<file path="src/rtl/async_fifo_pkg.sv">
// Shared async FIFO definitions: default address width, pointer width and Gray helpers.
// Used by write_ptr_block and read_ptr_block.
package async_fifo_pkg;

    localparam int DEF_ADDR_WIDTH = 3;
    localparam int PTR_W          = DEF_ADDR_WIDTH + 1;

    // Both helpers work on a zero-extended 32-bit value, so any pointer width up to 32 fits.
    function automatic logic [31:0] bin2gray(input logic [31:0] v);
        return v ^ (v >> 1);
    endfunction

    function automatic logic [31:0] gray2bin(input logic [31:0] v);
        logic [31:0] r;
        r = v;
        for (int s = 1; s < 32; s = s * 2) begin
            r = r ^ (r >> s);
        end
        return r;
    endfunction

endpackage

</file>
<file path="src/rtl/gray2bin.sv">
// Combinational Gray-to-binary decoder: each binary bit is the XOR of all Gray bits at and above it.
module gray2bin #(
    parameter int W = 4
) (
    input  logic [W-1:0] gray,
    output logic [W-1:0] bin
);

    for (genvar i = 0; i < W; i++) begin : g_bit
        assign bin[i] = ^gray[W-1:i];
    end

endmodule

</file>
<file path="src/rtl/write_ptr_block.sv">
// Write-domain pointer and full-flag logic of the async FIFO.
// Define WPTR_ALMOST_FULL_EN to add the registered almost_full output.
module write_ptr_block
    import async_fifo_pkg::*;
#(
    parameter int ADDR_WIDTH = DEF_ADDR_WIDTH,
    parameter int AF_THRESH  = 2
) (
    input  logic                  w_clk,
    input  logic                  wrst_n,
    input  logic                  w_en,
    input  logic [ADDR_WIDTH:0]   g_rptr_sync,
    output logic [ADDR_WIDTH:0]   g_wptr,
    output logic [ADDR_WIDTH:0]   b_wptr,
    output logic                  full
`ifdef WPTR_ALMOST_FULL_EN
    ,
    output logic                  almost_full
`endif
);

    localparam int PW = ADDR_WIDTH + 1;

    if (ADDR_WIDTH < 2 || AF_THRESH < 1 || AF_THRESH > (2**ADDR_WIDTH) - 1) begin : g_bad_param
        $error("write_ptr_block: illegal ADDR_WIDTH/AF_THRESH");
    end

    logic          wr_ok;
    logic [PW-1:0] b_next;
    logic [PW-1:0] g_next;
    logic [PW-1:0] g_full_match;

    assign wr_ok  = w_en & ~full;
    assign b_next = b_wptr + {{(PW-1){1'b0}}, wr_ok};
    assign g_next = PW'(bin2gray(32'(b_next)));

    // Full when the write pointer is exactly one lap ahead: top two Gray bits inverted, rest equal.
    assign g_full_match = {~g_rptr_sync[ADDR_WIDTH:ADDR_WIDTH-1], g_rptr_sync[ADDR_WIDTH-2:0]};

`ifdef WPTR_ALMOST_FULL_EN
    localparam logic [PW-1:0] AF_LEVEL = PW'((2**ADDR_WIDTH) - AF_THRESH);

    logic [PW-1:0] b_rsync;
    logic [PW-1:0] fill_next;

    gray2bin #(.W(PW)) u_gray2bin (
        .gray (g_rptr_sync),
        .bin  (b_rsync)
    );

    assign fill_next = b_next - b_rsync;

    always_ff @(posedge w_clk) begin
        if (!wrst_n) begin
            almost_full <= 1'b0;
        end else begin
            almost_full <= (fill_next >= AF_LEVEL);
        end
    end
`endif

    always_ff @(posedge w_clk) begin
        if (!wrst_n) begin
            b_wptr <= '0;
            g_wptr <= '0;
            full   <= 1'b0;
        end else begin
            b_wptr <= b_next;
            g_wptr <= g_next;
            full   <= (g_next == g_full_match);
        end
    end

endmodule
</file>
<file path="config.mk">
export PLATFORM = asap7
export DESIGN_NAME = write_ptr_block
export DESIGN_NICKNAME = d
export VERILOG_FILES = /design/src/rtl/async_fifo_pkg.sv /design/src/rtl/gray2bin.sv /design/src/rtl/write_ptr_block.sv
export SDC_FILE = /design/constraint.sdc
export NUM_CORES = 1
export LEC_CHECK = 0
export ABC_AREA = 1
export BUFFER_PORTS_ARGS = -buffer_cell BUFx2_ASAP7_75t_R
export CAP_MARGIN = 30
export CORE_AREA = 3 3 7.1 7.3
export CORNER = TC
export CTS_BUF_LIST = BUFx4_ASAP7_75t_R BUFx8_ASAP7_75t_R
export DETAILED_ROUTE_END_ITERATION = 6
export DIE_AREA = 0 0 10.1 10.3
export PLACE_DENSITY = 0.85
export SLEW_MARGIN = 10
export SYNTH_ARGS = -nofsm -noshare
export SYNTH_HDL_FRONTEND = slang
export SYNTH_HIERARCHICAL = 1
export SYNTH_MINIMUM_KEEP_SIZE = 0
export SYNTH_SLANG_ARGS = --single-unit
</file>
<file path="constraint.sdc">
# times in ps, capacitances in fF
create_clock -name w_clk -period 260 [get_ports w_clk]
set_clock_uncertainty 20 [all_clocks]
set_input_delay 0 -clock w_clk [delete_from_list [all_inputs] [get_ports w_clk]]
set_output_delay 0 -clock w_clk [all_outputs]
set_load 2 [all_outputs]
</file>
-- Word level (Yosys, flattened, before mapping)
Cells that the tools add are included.
- output and inout bits: 9
- register bits after elaboration: 9
- input port bits: 7
- bitwise logic cells: 4
- eq/ne operators: 1
- add/subtract/negate cells: 1
- operators by type and width (cell ; count):
    adder 4 x 1 -> 4 bit ; 1
    equality test 4 bit ; 1
    XOR 4 x 3 -> 4 bit ; 1
    inverter 2 bit ; 1
    AND 1 bit ; 1
    inverter 1 bit ; 1

-- Depth between registers and ports, before layout
- depth after elaboration: 5
- mapped depth: 8
- mapped depth without buffers: 8

-- Worst setup path before layout
Ideal clock, no wire load.
- path kind: reg-to-reg
- start: register full
- end: register full
- stages on the path, launching flop included: 8
- arrival time: 212.1 ps
- slack: 7.7 ps
- cells stage by stage: DFFHQNx1 > NAND2x2 > NAND2x1 > NAND2x1 > OAI21x1 > AOI21x1 > OAI21x1 > NOR2x2
- longest elaborated chain between the ends: 5
- RTL lines (what ; RTL line ; text):
    start, declared ; write_ptr_block.sv:15 ; output logic full
    start signal, assigned ; write_ptr_block.sv:70 ; full <= (g_next == g_full_match);
    inverter 1 bit ; write_ptr_block.sv:33 ; assign wr_ok = w_en & ~full;
    AND 1 bit ; write_ptr_block.sv:33 ;
    adder 4 x 1 -> 4 bit ; write_ptr_block.sv:34 ; assign b_next = b_wptr + {{(PW-1){1'b0}}, wr_ok};
    XOR 4 x 3 -> 4 bit ; async_fifo_pkg.sv:10 ; return v ^ (v >> 1);
    equality test 4 bit ; write_ptr_block.sv:70 ;
Every way passes these cells.
A chain may end at the register's enable or synchronous reset.

-- Worst setup path in the final report
Ends and elaborated chain as after synthesis.

==> run metrics <==
status=finished with violations; WL M3=around 97 µm; M2 wire length=around 60 µm; max-slew violation count=0; total track usage=roughly 2.5%; grt M3 use=4.62%; area of the multi-input gates=between 5 and 6 µm²; Fin. Hold Viols=1; Distinct cells, synth=18; most common cell after layout, fill and taps aside=BUFx2; fin crit share=between 90% and 100%; number of buffers added on ports=15; fin area=around 12 µm²; fmax=about 4000 MHz; detailed-route DRC error count=0; GRT busiest layer=M3; CP required=around 280 ps; Final setup viols=0; Post-DP HPWL=157 µm; Setup CP Type=register to register; register area share after synthesis=27.1%; Die Width=just over 10 µm; Worst Tran Pin Value=around 61 ps; # clock sinks=8; Skew-Pair Late Insertion Delay=46 ps; number of global-route vias before repair=684; Avg Inst Size Synth=between 0.1 and 0.15 µm²; grt M4 use=under 10%; die height=a little over 10 µm; final worst slack=7.81 ps; Placed Area=between 10 and 15 µm²; WP buf/inv=0; pre-CTS setup slack=approximately 3.8 ps; delay-heaviest family, CP=simple AND/OR/NAND/NOR gates; cell count after synthesis=71; worst rel slew slack=between 80% and 90%; drt via density=roughly 5.1; share of layout cells above drive strength 1=45.3%; FF+latch area=approximately 2.3 µm²; synthesized flop and latch total=8; Post-Syn Area=roughly 8.6 µm²; antenna-violating nets left=0; M2 Usage GRT=under 10%; hold_ws=-2.48 ps; area grow syn2layout=41.3%; Total Routed Length=just under 200 µm; Core Box Area=around 16 µm²; CP arrival=275 ps; CTS Root Cell=BUFx4; Cell Pwr Density=about 8600 nW/µm²; most frequent CP cell=NOR2x2; clock slew at reported path FFs=between 10 and 15 ps; Max-Cap Viols=0; Via Count=between 600 and 700; M4 routed WL=23 µm; H-tree levels=1; failing checks=negative hold slack; Final GP Congestion=about 0.50; DRT iter0 DRCs=24; std cell rows=15; Post-synth ARST share=0%; most frequent cells in the layout=29 x BUFx2, 12 x INVx1, 9 x AOI21x1, 8 x NOR2x1, 8 x OAI21x1; maximum vdd drop=approximately 3000 µV; leakage=between 10 and 15 nW; First-pass DRT Iterations=2; fin crit period=252 ps; CTS Buf Count=3; grt total ovfl=0; crit-path max cell delay=about 74 ps; Worst path slowest cell=DFFHQNx2; fin nets=115; critical-path maximum fanout=4; I/O pins=16; worst min path class=input port to register; # diodes=0; initial core utilization=a little over half; ys flop type=DFFHQNx1; syn_nets=between 70 and 80; die area=104 µm²; Final Total Pwr=between 0.1 and 0.15 mW; first-pass GRT wire length=311 µm; Bufs on Longest Clock Path=2; largest net degree at the start of global routing=10; DR WL/cell=between 1 and 1.5 µm; CP cell instances=NAND2x2, NOR2x2, AOI21x1, XOR2x1, NOR2x1, OAI21x1, NOR2x2; startpoint types=register; CTS tree=built; synth warn=32; CP Capture Type=register; fillcell total=just over 90
## stage by stage
step	util, %	TNS, ps	std cells
floorplan	-	0	71
global placement	66.0	0	119
detailed placement	66.0	0	119
CTS	74.1	0	136
global route	74.2	-0.617	136
finish	74.2	0	136
## tightest hold or removal path, stage by stage
cell	delay, ps
BUFx2	13
BUFx2	15
BUFx2	18
AOI21x1	9
OAI21x1	14
NOR2x2	9
## cell families (layout without fill, tap and decap cells)
kind of cell              count (synthesis)  after routing  share of synthesized area (%)
and+or+nand+nor                          25             25                           34.0
xor gates and xnor gates                  1              1                           2.03
DFF                                       8              8                           27.1
buffers and inverters                    18             53                           11.3
AOI/OAI and AO/OA                        19             19                           25.5
## Yosys cell counts (2+ instances only)
library cell	count	share of area [%]
DFFHQNx1	8	27
NOR2x1	8	8.1
NAND2x1	5	5.1
INVx1	12	6.1
NOR2x2	2	3.4
AOI21x1	9	12
INVx2	3	2.0
NAND3x1	5	9.3
OAI21x1	8	11
AND3x1	3	3.0
## cell type report
class / instances / area share, %
Timing Repair Buffer: 34 / 21.0
Inverter: 16 / 6.47
Sequential cell: 8 / 19.3
Clock buffer: 3 / 2.51
Multi-Input combinational cell: 45 / 43.6
Tap cell: 30 / 7.19
## repair_timing
item                                    4_1_cts  5_1_grt
hold buffers                                 14        0
gates resized for setup                       0        1
hold endpoints to repair                      8        0
endpoints found under the setup margin        0        1
setup buffers                                 0        0
## report_power, final
| part | switching (mW) | internal [mW] |
|---|---|---|
| sequential | 0.00166 | 0.0394 |
| combinational | 0.0179 | 0.0132 |
| clock | 0.0124 | 0.0206 |
| total | 0.0320 | 0.0732 |
## registers in the layout (all words and copies together) (netlist names)
register,cells
b_wptr,4
g_wptr,3
full,1
## layer usage
metal / part of all wire [%] / vias up
M6: 0 / 0
M4: 12 / 10
M7: 0 / -
M5: 8.1 / 0
M1: - / 291
M2: 30 / 349
M3: 49 / 38
## path summary, 6_finish.rpt
check	start	end	slack (ps)	cells past startpoint
max	full	full	8	7
min	g_rptr_sync[0]	full	-2	6
max reg2reg	full	full	8	7
min reg2reg	b_wptr[3]	g_wptr[2]	67	3
Power figures use the tool's default switching activity.
